==> src/rtl/frame_config_ctrl.sv <==
// Column configuration controller: collects a header plus NumRows data words from a
// valid/ready stream into FrameData, then pulses the one-hot strobe for the addressed frame.
module frame_config_ctrl #(
    parameter int MaxFramesPerCol = 20,
    parameter int FrameBitsPerRow = 32,
    parameter int NumRows         = 4
) (
    input  logic                               CLK,
    input  logic                               RST,
    input  logic [31:0]                        s_data,
    input  logic                               s_valid,
    output logic                               s_ready,
    output logic [NumRows*FrameBitsPerRow-1:0] FrameData,
    output logic [MaxFramesPerCol-1:0]         FrameStrobe,
    output logic                               busy,
    output logic                               frame_done,
    output logic                               err,
    output logic [15:0]                        frames_written
);

    localparam int RowW = (NumRows > 1) ? $clog2(NumRows) : 1;

    typedef enum logic [1:0] {
        IDLE,
        DATA,
        DISCARD,
        STROBE
    } state_e;

    state_e                             state_q, state_d;
    logic [RowW-1:0]                    rowCnt_q, rowCnt_d;
    logic [4:0]                         frameAddr_q, frameAddr_d;
    logic                               err_q, err_d;
    logic [NumRows*FrameBitsPerRow-1:0] frameData_q, frameData_d;
    logic [15:0]                        framesWritten_q, framesWritten_d;

    logic accept;
    logic isHeader;
    logic addrOk;
    logic lastRow;

    // Ready is withheld while in reset so nothing is handshaken during that cycle.
    assign s_ready  = !RST && (state_q != STROBE);
    assign accept   = s_valid && s_ready;
    assign isHeader = (s_data[31:24] == 8'hFA);
    assign addrOk   = (32'(s_data[4:0]) < 32'(MaxFramesPerCol));
    assign lastRow  = (rowCnt_q == RowW'(NumRows - 1));

    always_ff @(posedge CLK) begin
        if (RST) begin
            state_q         <= IDLE;
            rowCnt_q        <= '0;
            frameAddr_q     <= '0;
            err_q           <= 1'b0;
            frameData_q     <= '0;
            framesWritten_q <= '0;
        end else begin
            state_q         <= state_d;
            rowCnt_q        <= rowCnt_d;
            frameAddr_q     <= frameAddr_d;
            err_q           <= err_d;
            frameData_q     <= frameData_d;
            framesWritten_q <= framesWritten_d;
        end
    end

    always_comb begin
        state_d         = state_q;
        rowCnt_d        = rowCnt_q;
        frameAddr_d     = frameAddr_q;
        err_d           = err_q;
        frameData_d     = frameData_q;
        framesWritten_d = framesWritten_q;

        unique case (state_q)
            IDLE: begin
                if (accept) begin
                    if (isHeader) begin
                        frameAddr_d = s_data[4:0];
                        rowCnt_d    = '0;
                        if (addrOk) begin
                            state_d = DATA;
                        end else begin
                            err_d   = 1'b1;
                            state_d = DISCARD;
                        end
                    end else begin
                        err_d = 1'b1;
                    end
                end
            end
            DATA: begin
                if (accept) begin
                    frameData_d[int'(rowCnt_q)*FrameBitsPerRow +: FrameBitsPerRow] =
                        s_data[FrameBitsPerRow-1:0];
                    if (lastRow) begin
                        rowCnt_d = '0;
                        state_d  = STROBE;
                    end else begin
                        rowCnt_d = rowCnt_q + 1'b1;
                    end
                end
            end
            // An out-of-range header still owns its payload words; swallow them.
            DISCARD: begin
                if (accept) begin
                    if (lastRow) begin
                        rowCnt_d = '0;
                        state_d  = IDLE;
                    end else begin
                        rowCnt_d = rowCnt_q + 1'b1;
                    end
                end
            end
            STROBE: begin
                framesWritten_d = framesWritten_q + 16'd1;
                state_d         = IDLE;
            end
            default: state_d = IDLE;
        endcase
    end

    always_comb begin
        FrameStrobe = '0;
        if (state_q == STROBE) begin
            for (int i = 0; i < MaxFramesPerCol; i++) begin
                FrameStrobe[i] = (frameAddr_q == 5'(i));
            end
        end
    end

    assign frame_done     = (state_q == STROBE);
    assign busy           = (state_q != IDLE);
    assign err            = err_q;
    assign FrameData      = frameData_q;
    assign frames_written = framesWritten_q;

endmodule
==> config.mk <==
export PLATFORM = asap7
export DESIGN_NAME = frame_config_ctrl
export DESIGN_NICKNAME = d
export VERILOG_FILES = /design/src/rtl/frame_config_ctrl.sv
export SDC_FILE = /design/constraint.sdc
export NUM_CORES = 1
export LEC_CHECK = 0
export BUFFER_PORTS_ARGS = -buffer_cell BUFx2_ASAP7_75t_R
export CORE_MARGIN = 1.2
export CORE_UTILIZATION = 30
export CORNER = TC
export CTS_CLUSTER_DIAMETER = 25
export DETAILED_ROUTE_END_ITERATION = 8
export HOLD_SLACK_MARGIN = 10.0
export MAX_ROUTING_LAYER = M5
export SLEW_MARGIN = 10
export SYNTH_ARGS = -nofsm -noshare
export SYNTH_HDL_FRONTEND = slang
export SYNTH_SLANG_ARGS = --single-unit
==> constraint.sdc <==
# times in ps, capacitances in fF
create_clock -name CLK -period 790 [get_ports CLK]
set_input_delay 158 -clock CLK [delete_from_list [all_inputs] [get_ports CLK]]
set_output_delay 158 -clock CLK [all_outputs]
set_load 10 [all_outputs]
Word-level counts from Yosys, hierarchy flattened

Cells that the tools add are included.

Output and inout bits: 168
Word-level logic and storage cells: 75
Input port bits: 35
Register bits: 154

Muxes and demuxes: 17
Add/subtract/negate cells: 3
Shifts and indexed selects: 2
Reductions and logical operators: 13
Eq/ne operators: 33
$lt $le $gt $ge: 1

Operators by type and width:

| cell                                                                       | number |
|---|---|
| 128-bit bitwise mux                                                        | 1 |
| 32-bit by 33-bit variable shift with 128-bit output (first input constant) | 1 |
| 32-bit by 33-bit indexed part select with 128-bit output                   | 1 |
| 5-bit by 4-bit equality test with 1-bit output (second input constant)     | 8 |
| 7-bit negator with 33-bit output                                           | 1 |
| 2-bit two-way mux                                                          | 11 |
| 5-bit by 3-bit equality test with 1-bit output (second input constant)     | 4 |
| 5-bit equality test (second input constant)                                | 4 |
| 20-bit two-way mux                                                         | 1 |
| 16-bit by 1-bit adder with 16-bit output (second input constant)           | 1 |
| 2-bit inequality test (second input constant)                              | 8 |
| 5-bit by 2-bit equality test with 1-bit output (second input constant)     | 2 |
| 8-bit equality test (second input constant)                                | 1 |
| 2-bit case mux with 4 select lines                                         | 1 |
| 2-bit equality test (second input constant)                                | 3 |
| 3-bit AND reduction                                                        | 2 |
| 6-bit AND reduction                                                        | 1 |
| 5-bit by 1-bit equality test with 1-bit output (second input constant)     | 1 |
| 5-bit logical NOT                                                          | 1 |
| 5-bit < comparator (second input constant)                                 | 1 |
| 2-bit case mux with 2 select lines                                         | 1 |
| 4-bit AND reduction                                                        | 1 |
| 2-bit nonzero test                                                         | 2 |
| 2-bit by 1-bit adder with 2-bit output (second input constant)             | 1 |
| 8 further kinds                                                            | 10 |

Longest topological paths before layout

Gate-level depths: netlist of run 1.

Depth after elaboration: 5
Depth in mapped cells: 7
Gate-level depth less buffers: 4

Worst setup path after synthesis of run 1

Ideal clock, no wire load.

Kind: register to output
Start: register state_q[1]
End: output port FrameStrobe[16]
Stages on the path, launching flop included: 5
Setup slack: 350.3 ps
Arrival time: 281.7 ps
Path through: DFFHQNx1 BUFx3 NOR2x1 AND4x1 AND3x1

Longest elaborated chain between the ends: 2

Ends and longest elaborated chain:

| item                   | line | source |
|---|---|---|
| from (decl)            | 30   | `state_e state_q, state_d;` |
| from (signal assigned) | 58   | `state_q <= state_d;` |
| 2-bit equality test    | --   |  |
| net frame_done         | 16   | `output logic frame_done,` |
| 20-bit two-way mux     | 125  | `if (state_q == STROBE) begin` |
| to (decl)              | 14   | `output logic [MaxFramesPerCol-1:0] FrameStrobe,` |

The timed path passes the listed nets, and every way through them passes these cells.

Worst setup path in the final report of run 1

Start: register state_q[1]
End: output port FrameStrobe[2]

Longest elaborated chain between the ends: 2

Ends and longest elaborated chain:

| item                | line |
|---|---|
| 2-bit equality test | 125 |
| 20-bit two-way mux  | 125 |

No other way between the ends.

==> run_results.csv, run 1 <==
group,metric,value,unit
logic_synthesis,synthTopCellsByArea,"DFFHQNx1 47%, OA211x2 16%, INVx1 7.3%",
logic_synthesis,synth_top_cell_area_share,46.65,%
clock_network,clk_latency,84,ps
grt,grt_pass1_wl,3579,µm
clock_network,cts.sinks,154,
sta,finalSetupViolations,0,
route,wl_m4,237,µm
sta,worst_pin_slew,262.7,ps
clock_network,cts_max_level,4,
sta,fin_ws,272.2,ps
sta,slew_headroom,17.90,%
clock_network,ctsHoldBuffers,0,
power,powerDensity,4223,nW/µm²
clock_network,cts_resized,0,
worst_setup_path,path_cells,"NOR2x1, AND4x1, AND3x1, BUFx2",
logic_synthesis,synth_cell_types,28,
cells_and_area,seq_area,44.91,µm²
cells_and_area,area_growth,21.72,%
cells_and_area,layout_common_cells,"203 x BUFx2, 160 x INVx1, 154 x DFFHQNx1",
floorplan,dieArea,412.6,µm²
power,irDropWorstVdd,1.526,mV
clock_network,cts_setup_buffers,0,
worst_setup_path,critPathLaunchType,"flip-flop",
power,p_leak,122.2,nW
grt,grt_max_degree,94,
clock_network,clockBufferDepth,2,
grt,grt-ovfl-total,0,
logic_synthesis,ys_ff_latch,154,
cells_and_area,n_antenna_cell,0,
logic_synthesis,avgSynthCellArea,0.1270,µm²
placed_design,dp_hpwl,1648,µm
grt,grt_use_total,9.016,%
cells_and_area,multi_input_area,39.63,µm²
sta,skew,4.571,ps
grt,grt_pass1_vias,6576,
clock_network,cts_root_buf,"BUFx4",
route,wl,2416,µm
worst_hold_path,holdCritPathClass,"flip-flop to flip-flop",
floorplan,start_util,30.78,%
sta,fin_crit_sh,65.55,%
worst_hold_path,min_path_cells,1,
route,final_antenna_net_count,0,
job,maxCapViolCount,0,
clock_network,clk_pin_slew,18,ps
logic_synthesis,syn_area,96.27,µm²
logic_synthesis,yosysTopAreaCell,"DFFHQNx1",
floorplan,row_count,65,
placed_design,io_buffers,202,
route,vias,7215,
cells_and_area,stdcell_count,1070,
sta,drv_slew,0,
floorplan,die_h,20.31,µm
placed_design,place_ws,286.5,ps
sta,min_period,517.8,ps
route,route.layer.m2.wl,1030,µm
worst_setup_path,slowest_delay,92,ps
worst_setup_path,crit_fanout,12,
clock_network,numCtsBuffers,17,
route,highest_layer,"M5",
worst_setup_path,required,632,ps
worst_setup_path,slowest_stage,"DFFHQNx1",
logic_synthesis,ys_seq_area_share,46.65,%
worst_setup_path,rr_worst_depth,5,
logic_synthesis,netlist_instances,758,
logic_synthesis,synth-warning-count,1,
logic_synthesis,synth_nets,793,
cells_and_area,num-nets-final,962,
clock_network,cts_tree,"built",
route,detail_route.wl_per_cell,2.258,µm
route,dr.pass1.iters,4,
placed_design,dp_cells,1038,
route,drc,0,
sta,rsz0062_at_grt,"false",
sta,tns,0,ps
route,m3WireLength,1046,µm
cells_and_area,drive_gt1_share,43.40,%
run_status,status,"completed",
placed_design,place.gp.congestion,0.5609,
sta,max_clock_freq,1.931,GHz
route,vias_per_cell,6.743,
worst_setup_path,worstSetupEndpointType,"output port",
worst_setup_path,crit_type,"flip-flop to output port",
floorplan,die_w,20.31,µm
worst_setup_path,arrival,360,ps
sta,hold_viol_final,0,
route,drt_iter0_drc,148,
cells_and_area,layout.cells.most_common,"BUFx2",
floorplan,ioPinCount,203,
floorplan,core,312.7,µm²
cells_and_area,fill_cells,1535,
cell families (layout without fill, tap and decap cells):
group / after synthesis / count (layout) / synth area share, %
buf+inv: 220 / 402 / 12.19
simple gates: 194 / 194 / 18.33
compound gates: 188 / 188 / 22.50
flops: 154 / 154 / 46.65
xor+xnor: 2 / 2 / 0.3332
synth_stat cells:
cell,count
OA21x2,1
NAND2x1,73
OR4x1,3
OAI21x1,4
OR5x1,5
AND3x1,19
BUFx3,7
XNOR2x2,2
NOR3x1,1
AND2x2,19
AOI21x1,2
OR3x1,39
NAND3x1,1
NOR2x1,10
OA211x2,132
BUFx2,48
AO21x1,37
AND5x1,1
AND4x1,13
DFFHQNx1,154
OR2x2,8
NAND2x2,2
AO31x2,2
AOI211x1,7
INVx1,161
AO22x1,1
AOI221x1,2
BUFx6f,4
through the flow:
stage	util, %	hold slack, ps	total power [mW]	cell area (µm²)
after floorplan	-	51.88	0.2477	96.27
after global placement	35.43	55.17	0.2535	110.8
after detailed placement	35.43	54.86	0.2535	110.8
after CTS	37.47	54.89	0.4981	117.2
after global routing	37.47	58.59	0.5047	117.2
final	37.47	55.03	0.4948	117.2
worst max-delay path: cells and delay by family (launching register included):
family	cells	cell delay [ps]
buffers and inverters	1	38
DFF	1	92
and+or+nand+nor	3	141
flip-flops by register name, indices dropped and copies added (netlist names):
signal          flops
FrameData         128
frames_written     16
frameAddr_q         5
rowCnt_q            2
state_q             2
err                 1
area by class of cell:
type / instances / share of cell area (%)
Sequential cell: 154 / 38.32
Timing Repair Buffer: 209 / 13.14
Inverter: 161 / 6.035
Clock inverter: 8 / 0.8212
Multi-Input combinational cell: 384 / 33.82
Tap cell: 130 / 3.235
Clock buffer: 24 / 4.629
report_power, final:
group	leakage, nW	internal (mW)	switching (mW)
Sequential	33.7	0.231	0.000131
Combinational	79.4	0.00370	0.0101
Clock	9.15	0.150	0.0994
Total	122	0.385	0.110
path summary, 6_finish.rpt:
kind	from	end	slack, ps
worst min-delay path	err	err	55
worst max-delay path	state_q[1]	FrameStrobe[2]	272
worst max register to register	state_q[1]	FrameData[62]	369
worst min register to register	err	err	55
per-layer routing:
layer,vias to the layer above,global-route usage (%)
M2,3835,15.98
M3,419,12.66
M7,-,-
M4,114,3.125
M5,0,2.300
M6,0,-
M1,2847,-
No activity file was read; power rests on OpenSTA's default activity.
==> run 2, diff against run 1 <==
==> constraint.sdc (replaced) <==
# times in ps, capacitances in fF
create_clock -name CLK -period 440 [get_ports CLK]
set_input_delay 88 -clock CLK [delete_from_list [all_inputs] [get_ports CLK]]
set_output_delay 88 -clock CLK [all_outputs]
set_load 10 [all_outputs]
==> run 2 against run 1 <==
  * Clock power grew 68%
  * Sequential share of layout area barely moved
  * Non-clock buffer count grew 8
  * Cell area hardly changed
  * Setup slack lost 230 ps
  * Hold slack worse by 17 ps
  * Critical endpoint is now FrameStrobe[1]
  * Largest cell class unchanged
==> run_results.csv, run 2 (synthesis results as in run 1) <==
group,metric,value,unit
route,vias,7253,
floorplan,ioPinCount,203,
clock_network,numCtsBuffers,17,
clock_network,cts_tree,"built",
worst_hold_path,hold_start,"s_data[21]",
run_status,status,"completed",
worst_setup_path,critPathLaunchType,"flip-flop",
clock_network,cts_setup_buffers,0,
worst_setup_path,arrival,305,ps
cells_and_area,n_antenna_cell,0,
route,drc,0,
grt,use_m3,12.67,%
worst_setup_path,required,352,ps
cells_and_area,largest_reg_flops,128,
grt,grtUsagem4,2.870,%
route,final_antenna_net_count,0,
floorplan,die_h,20.31,µm
placed_design,io_buffers,202,
route,wl_m4,231,µm
clock_network,cts_max_level,4,
route,wl,2414,µm
floorplan,core,312.7,µm²
power,p_leak,123.1,nW
sta,fin_crit_sh,89.29,%
floorplan,start_util,30.78,%
route,detail_route.wl_per_cell,2.243,µm
power,power_frac_comb,2.9,%
grt,grt_pass1_wl,3620,µm
grt,grt_max_degree,83,
grt,grt_use_total,9.080,%
power,seqPwrFrac,48.3,%
power,irDropWorstVdd,2.363,mV
sta,rsz0062_at_grt,"false",
cells_and_area,layout.cells.most_common,"BUFx2",
power,powerDensity,7343,nW/µm²
sta,drv_slew,0,
clock_network,ctsHoldBuffers,0,
cells_and_area,fill_cells,1538,
worst_setup_path,crit_type,"flip-flop to output port",
cells_and_area,fin_util,37.49,%
clock_network,clk_latency,84,ps
worst_setup_path,slowest_delay,56,ps
worst_setup_path,slowest_stage,"DFFHQNx1",
sta,worst_pin_slew,167.8,ps
cells_and_area,layout_common_cells,"204 x BUFx2, 160 x INVx1, 154 x DFFHQNx1",
power,p_clk_share,48.7,%
placed_design,place.gp.congestion,0.5606,
floorplan,dieArea,412.6,µm²
route,route.layer.m2.wl,1032,µm
sta,slew_headroom,47.55,%
cells_and_area,num-nets-final,970,
worst_setup_path,r2r-start,"rowCnt_q[1]",
cells_and_area,seq_area,44.91,µm²
floorplan,die_w,20.31,µm
clock_network,cts_resized,0,
worst_hold_path,min_to,"FrameData[117]",
worst_setup_path,crit_fanout,10,
cells_and_area,multi_input_area,39.63,µm²
route,drt_iter0_drc,165,
power,swShare,20.64,%
clock_network,cts_root_buf,"BUFx4",
cells_and_area,area_growth,21.79,%
power,power_switching,0.1777,mW
grt,grt_pass1_vias,6654,
worst_hold_path,min_path_cells,2,
clock_network,clockBufferDepth,2,
route,m3WireLength,1048,µm
sta,fin_ws,47.12,ps
worst_setup_path,r2r_slack,122,ps
grt,grt-ovfl-total,0,
sta,min_period,392.9,ps
clock_network,clk_pin_slew,18,ps
clock_network,cts.sinks,154,
sta,max_clock_freq,2.545,GHz
worst_setup_path,rr_worst_depth,6,
cells_and_area,drive_gt1_share,43.76,%
placed_design,dp_hpwl,1675,µm
sta,finalSetupViolations,0,
sta,skew,4.906,ps
grt,grt_use_m2,16.37,%
route,dr.pass1.iters,4,
power,power.internal,0.6832,mW
route,vias_per_cell,6.741,
worst_hold_path,holdCritPathClass,"input pin to flip-flop",
job,maxCapViolCount,0,
placed_design,place_ws,86.16,ps
worst_setup_path,worstSetupEndpointType,"output port",
worst_setup_path,path_cells,"NOR2x1, AND4x1, AND3x1, BUFx2",
sta,hold_viol_final,0,
worst_setup_path,rr_endpoint,"FrameData[61]",
grt,busiest_layer,"M2",
sta,tns,0,ps
floorplan,row_count,65,
sta,holdWs,38.14,ps
run 2: changes by cell type in the layout (fill, tap and decap cells not counted), sizes merged:
cell and change:
CKINVDC -1, INV -5, BUF +12
run 2: routing by layer:
metal	vias up	part of all wire, %
M4	113	9.6
M5	0	4.2
M7	-	0
M2	3850	43
M6	0	0
M1	2861	-
M3	429	43
run 2: per-stage QoR:
step | power, mW | cell area [µm²] | cells
CTS | 0.8670 | 117.3 | 1076
detailed placement | 0.4556 | 111.6 | 1046
global route | 0.8801 | 117.3 | 1076
global placement | 0.4556 | 111.6 | 1046
finish | 0.8610 | 117.3 | 1076
floorplan | 0.4446 | 96.27 | 758
run 2: power groups by stage:
stage / Clock, mW / Combinational [mW] / Sequential, mW
2_1_floorplan: 0 / 0.0148 / 0.430
3_3_place_gp: 0 / 0.0257 / 0.430
3_5_place_dp: 0 / 0.0257 / 0.430
4_1_cts: 0.425 / 0.0258 / 0.416
5_1_grt: 0.438 / 0.0270 / 0.415
6_report: 0.419 / 0.0254 / 0.416
run 2: worst max path at each step:
stage,startpoint,to,slack [ps],cells past startpoint
2_1_floorplan,state_q[1],FrameStrobe[16],70,4
3_3_place_gp,RST,FrameData[94],87,6
3_5_place_dp,RST,FrameData[90],86,6
4_1_cts,state_q[0],FrameStrobe[0],43,4
5_1_grt,state_q[0],FrameStrobe[0],32,4
6_report,state_q[1],FrameStrobe[1],47,4
run 2: final cells by class:
class / count / share of cell area, %
repair buffers: 217 / 13.78
inverters: 161 / 6.031
flip-flops and latches: 154 / 38.30
clock inverters: 2 / 0.1243
clock buffers: 28 / 4.738
multi-input cells: 384 / 33.80
well taps: 130 / 3.233
run 2: critical path, delay by kind of cell, from the launching register on:
kind	cells	cell delay [ps]
buffers and inverters	1	38
DFF	1	56
and+or+nand+nor	3	125
==> run 3, diff against run 2 <==
--- a/config.mk
+++ b/config.mk
@@ -7,12 +7,13 @@
 export LEC_CHECK = 0
 export BUFFER_PORTS_ARGS = -buffer_cell BUFx2_ASAP7_75t_R
 export CORE_MARGIN = 1.2
-export CORE_UTILIZATION = 30
+export CORE_UTILIZATION = 48
 export CORNER = TC
 export CTS_CLUSTER_DIAMETER = 25
 export DETAILED_ROUTE_END_ITERATION = 8
 export HOLD_SLACK_MARGIN = 10.0
 export MAX_ROUTING_LAYER = M5
+export PLACE_DENSITY = 0.77
 export SLEW_MARGIN = 10
 export SYNTH_ARGS = -nofsm -noshare
 export SYNTH_HDL_FRONTEND = slang
==> run 3 against run 2 <==
  * Via count is 1.1% higher
  * Utilization is 22 points higher
  * Critical path type unchanged
  * Sequential power hardly changed
  * Critical endpoint is now FrameStrobe[17]
  * Cell area is 0.94% lower
  * Setup slack worse by 19 ps
  * Final cell count is 3.0% lower
  * Count of clock-buffer cells in the layout is 1 lower
  * Critical path depth stayed put
==> run_results.csv, run 3 (synthesis results as in run 1) <==
group,metric,value,unit
grt,grt_max_degree,96,
placed_design,place_ws,103.2,ps
cells_and_area,layout.cells.most_common,"BUFx2",
route,highest_layer,"M5",
sta,rsz0062_at_grt,"false",
cells_and_area,num-nets-final,967,
placed_design,place.gp.congestion,0.5879,
grt,grt_pass1_wl,3461,µm
run_status,status,"completed",
worst_hold_path,holdCritPathClass,"input pin to flip-flop",
job,maxCapViolCount,0,
power,power.internal,0.6799,mW
worst_setup_path,r2r_slack,132,ps
worst_hold_path,min_path_cells,2,
grt,grt-ovfl-total,0,
route,wl,2216,µm
floorplan,dieArea,274.3,µm²
cells_and_area,drive_gt1_share,43.63,%
sta,skew,5.320,ps
floorplan,start_util,49.61,%
clock_network,clockBufferDepth,2,
sta,max_clock_freq,2.430,GHz
worst_setup_path,worstSetupEndpointType,"output port",
grt,grt_pass1_vias,6721,
cells_and_area,multi_input_area,39.69,µm²
cells_and_area,largest_reg_flops,128,
floorplan,die_h,16.56,µm
cells_and_area,area_growth,20.64,%
placed_design,dp_cells,1015,
worst_setup_path,crit_type,"flip-flop to output port",
cells_and_area,stdcell_count,1044,
power,power_switching,0.1728,mW
route,vias_per_cell,7.024,
route,m3WireLength,949,µm
clock_network,cts_root_buf,"BUFx4",
cells_and_area,layout_common_cells,"204 x BUFx2, 160 x INVx1, 154 x DFFHQNx1",
worst_hold_path,min_to,"FrameData[21]",
cells_and_area,seq_area,44.91,µm²
sta,finalSetupViolations,0,
cells_and_area,fill_cells,977,
worst_setup_path,crit_fanout,10,
sta,fin_crit_sh,93.55,%
clock_network,numCtsBuffers,17,
sta,slew_headroom,57.45,%
route,drc,0,
worst_hold_path,hold_start,"s_data[21]",
placed_design,io_buffers,202,
power,irDropWorstVdd,2.694,mV
power,p_clk_share,48.2,%
route,drt_iter0_drc,268,
clock_network,cts_max_level,4,
sta,fin_ws,28.39,ps
route,wl_m4,252,µm
cells_and_area,n_antenna_cell,0,
grt,grt_use_total,12.44,%
clock_network,clk_latency,83,ps
floorplan,row_count,51,
clock_network,cts_setup_buffers,0,
sta,hold_viol_final,0,
floorplan,ioPinCount,203,
route,route.layer.m2.wl,904,µm
cells_and_area,fin_util,59.85,%
route,final_antenna_net_count,0,
worst_setup_path,critPathLaunchType,"flip-flop",
floorplan,die_w,16.56,µm
power,seqPwrFrac,48.8,%
worst_setup_path,arrival,324,ps
power,swShare,20.26,%
worst_setup_path,required,352,ps
sta,min_period,411.6,ps
worst_setup_path,rr_endpoint,"FrameData[113]",
power,powerDensity,7343,nW/µm²
sta,drv_slew,0,
power,p_leak,122.3,nW
sta,worst_pin_slew,136.2,ps
clock_network,clk_pin_slew,16,ps
route,vias,7333,
power,power_frac_comb,2.9,%
worst_setup_path,r2r-start,"state_q[0]",
route,detail_route.wl_per_cell,2.123,µm
floorplan,core,194.1,µm²
sta,tns,0,ps
worst_setup_path,rr_worst_depth,5,
placed_design,dp_hpwl,1525,µm
clock_network,cts_tree,"built",
route,dr.pass1.iters,4,
clock_network,cts.sinks,154,
power,total_power,0.8528,mW
==> run 3: cell types whose count changed in the layout (fill, tap and decap cells not counted), sizes merged <==
| cell | before | now |
|---|---|---|
| BUF | 245 | 241 |
==> run 3: worst max path at each step <==
stage | startpoint | endpoint
4_1_cts | state_q[0] | FrameStrobe[17]
5_1_grt | state_q[0] | FrameStrobe[16]
3_3_place_gp | state_q[0] | FrameStrobe[1]
6_report | state_q[0] | FrameStrobe[17]
2_1_floorplan | state_q[1] | FrameStrobe[16]
3_5_place_dp | state_q[0] | FrameStrobe[17]
==> run 3: stage by stage <==
stage | cell area [µm²] | hold WS [ps]
floorplan | 96.27 | 51.88
global placement | 110.5 | 53.68
detailed placement | 110.5 | 54.04
CTS | 116.1 | 37.98
global route | 116.1 | 34.27
finish | 116.1 | 40.85
==> run 3: power groups by stage <==
stage | Sequential (mW) | Combinational, mW | Clock [mW]
after global routing | 0.416 | 0.0264 | 0.426
final | 0.416 | 0.0250 | 0.411
after global placement | 0.430 | 0.0251 | 0
after CTS | 0.417 | 0.0250 | 0.414
after floorplan | 0.430 | 0.0148 | 0
after detailed placement | 0.430 | 0.0250 | 0
==> run 3: what timing repair did <==
item / CTS / global route
hold buffers: 0 / 0
setup endpoints to repair: 0 / 4
gates resized for setup: 0 / 1
==> run 3: layout make-up <==
type                    count  area share [%]
clock buffers              27           4.682
clock inverters             2          0.1506
inverters                 161           6.088
multi-input cells         384           34.17
flip-flops and latches    154           38.66
well taps                 102           2.561
repair buffers            214           13.68
==> run 3: critical path, cell delays in order (launching register included) <==
cell and delay [ps]:
DFFHQNx1 86, NOR2x2 41, AND4x1 46, AND3x1 27, BUFx2 38
==> run 3: per-layer routing <==
| layer | track usage, % | up-vias |
|---|---|---|
| M1 | - | 2854 |
| M2 | 22.75 | 3822 |
| M3 | 16.77 | 537 |
| M4 | 4.161 | 120 |
| M5 | 3.521 | 0 |
| M6 | - | 0 |
| M7 | - | - |
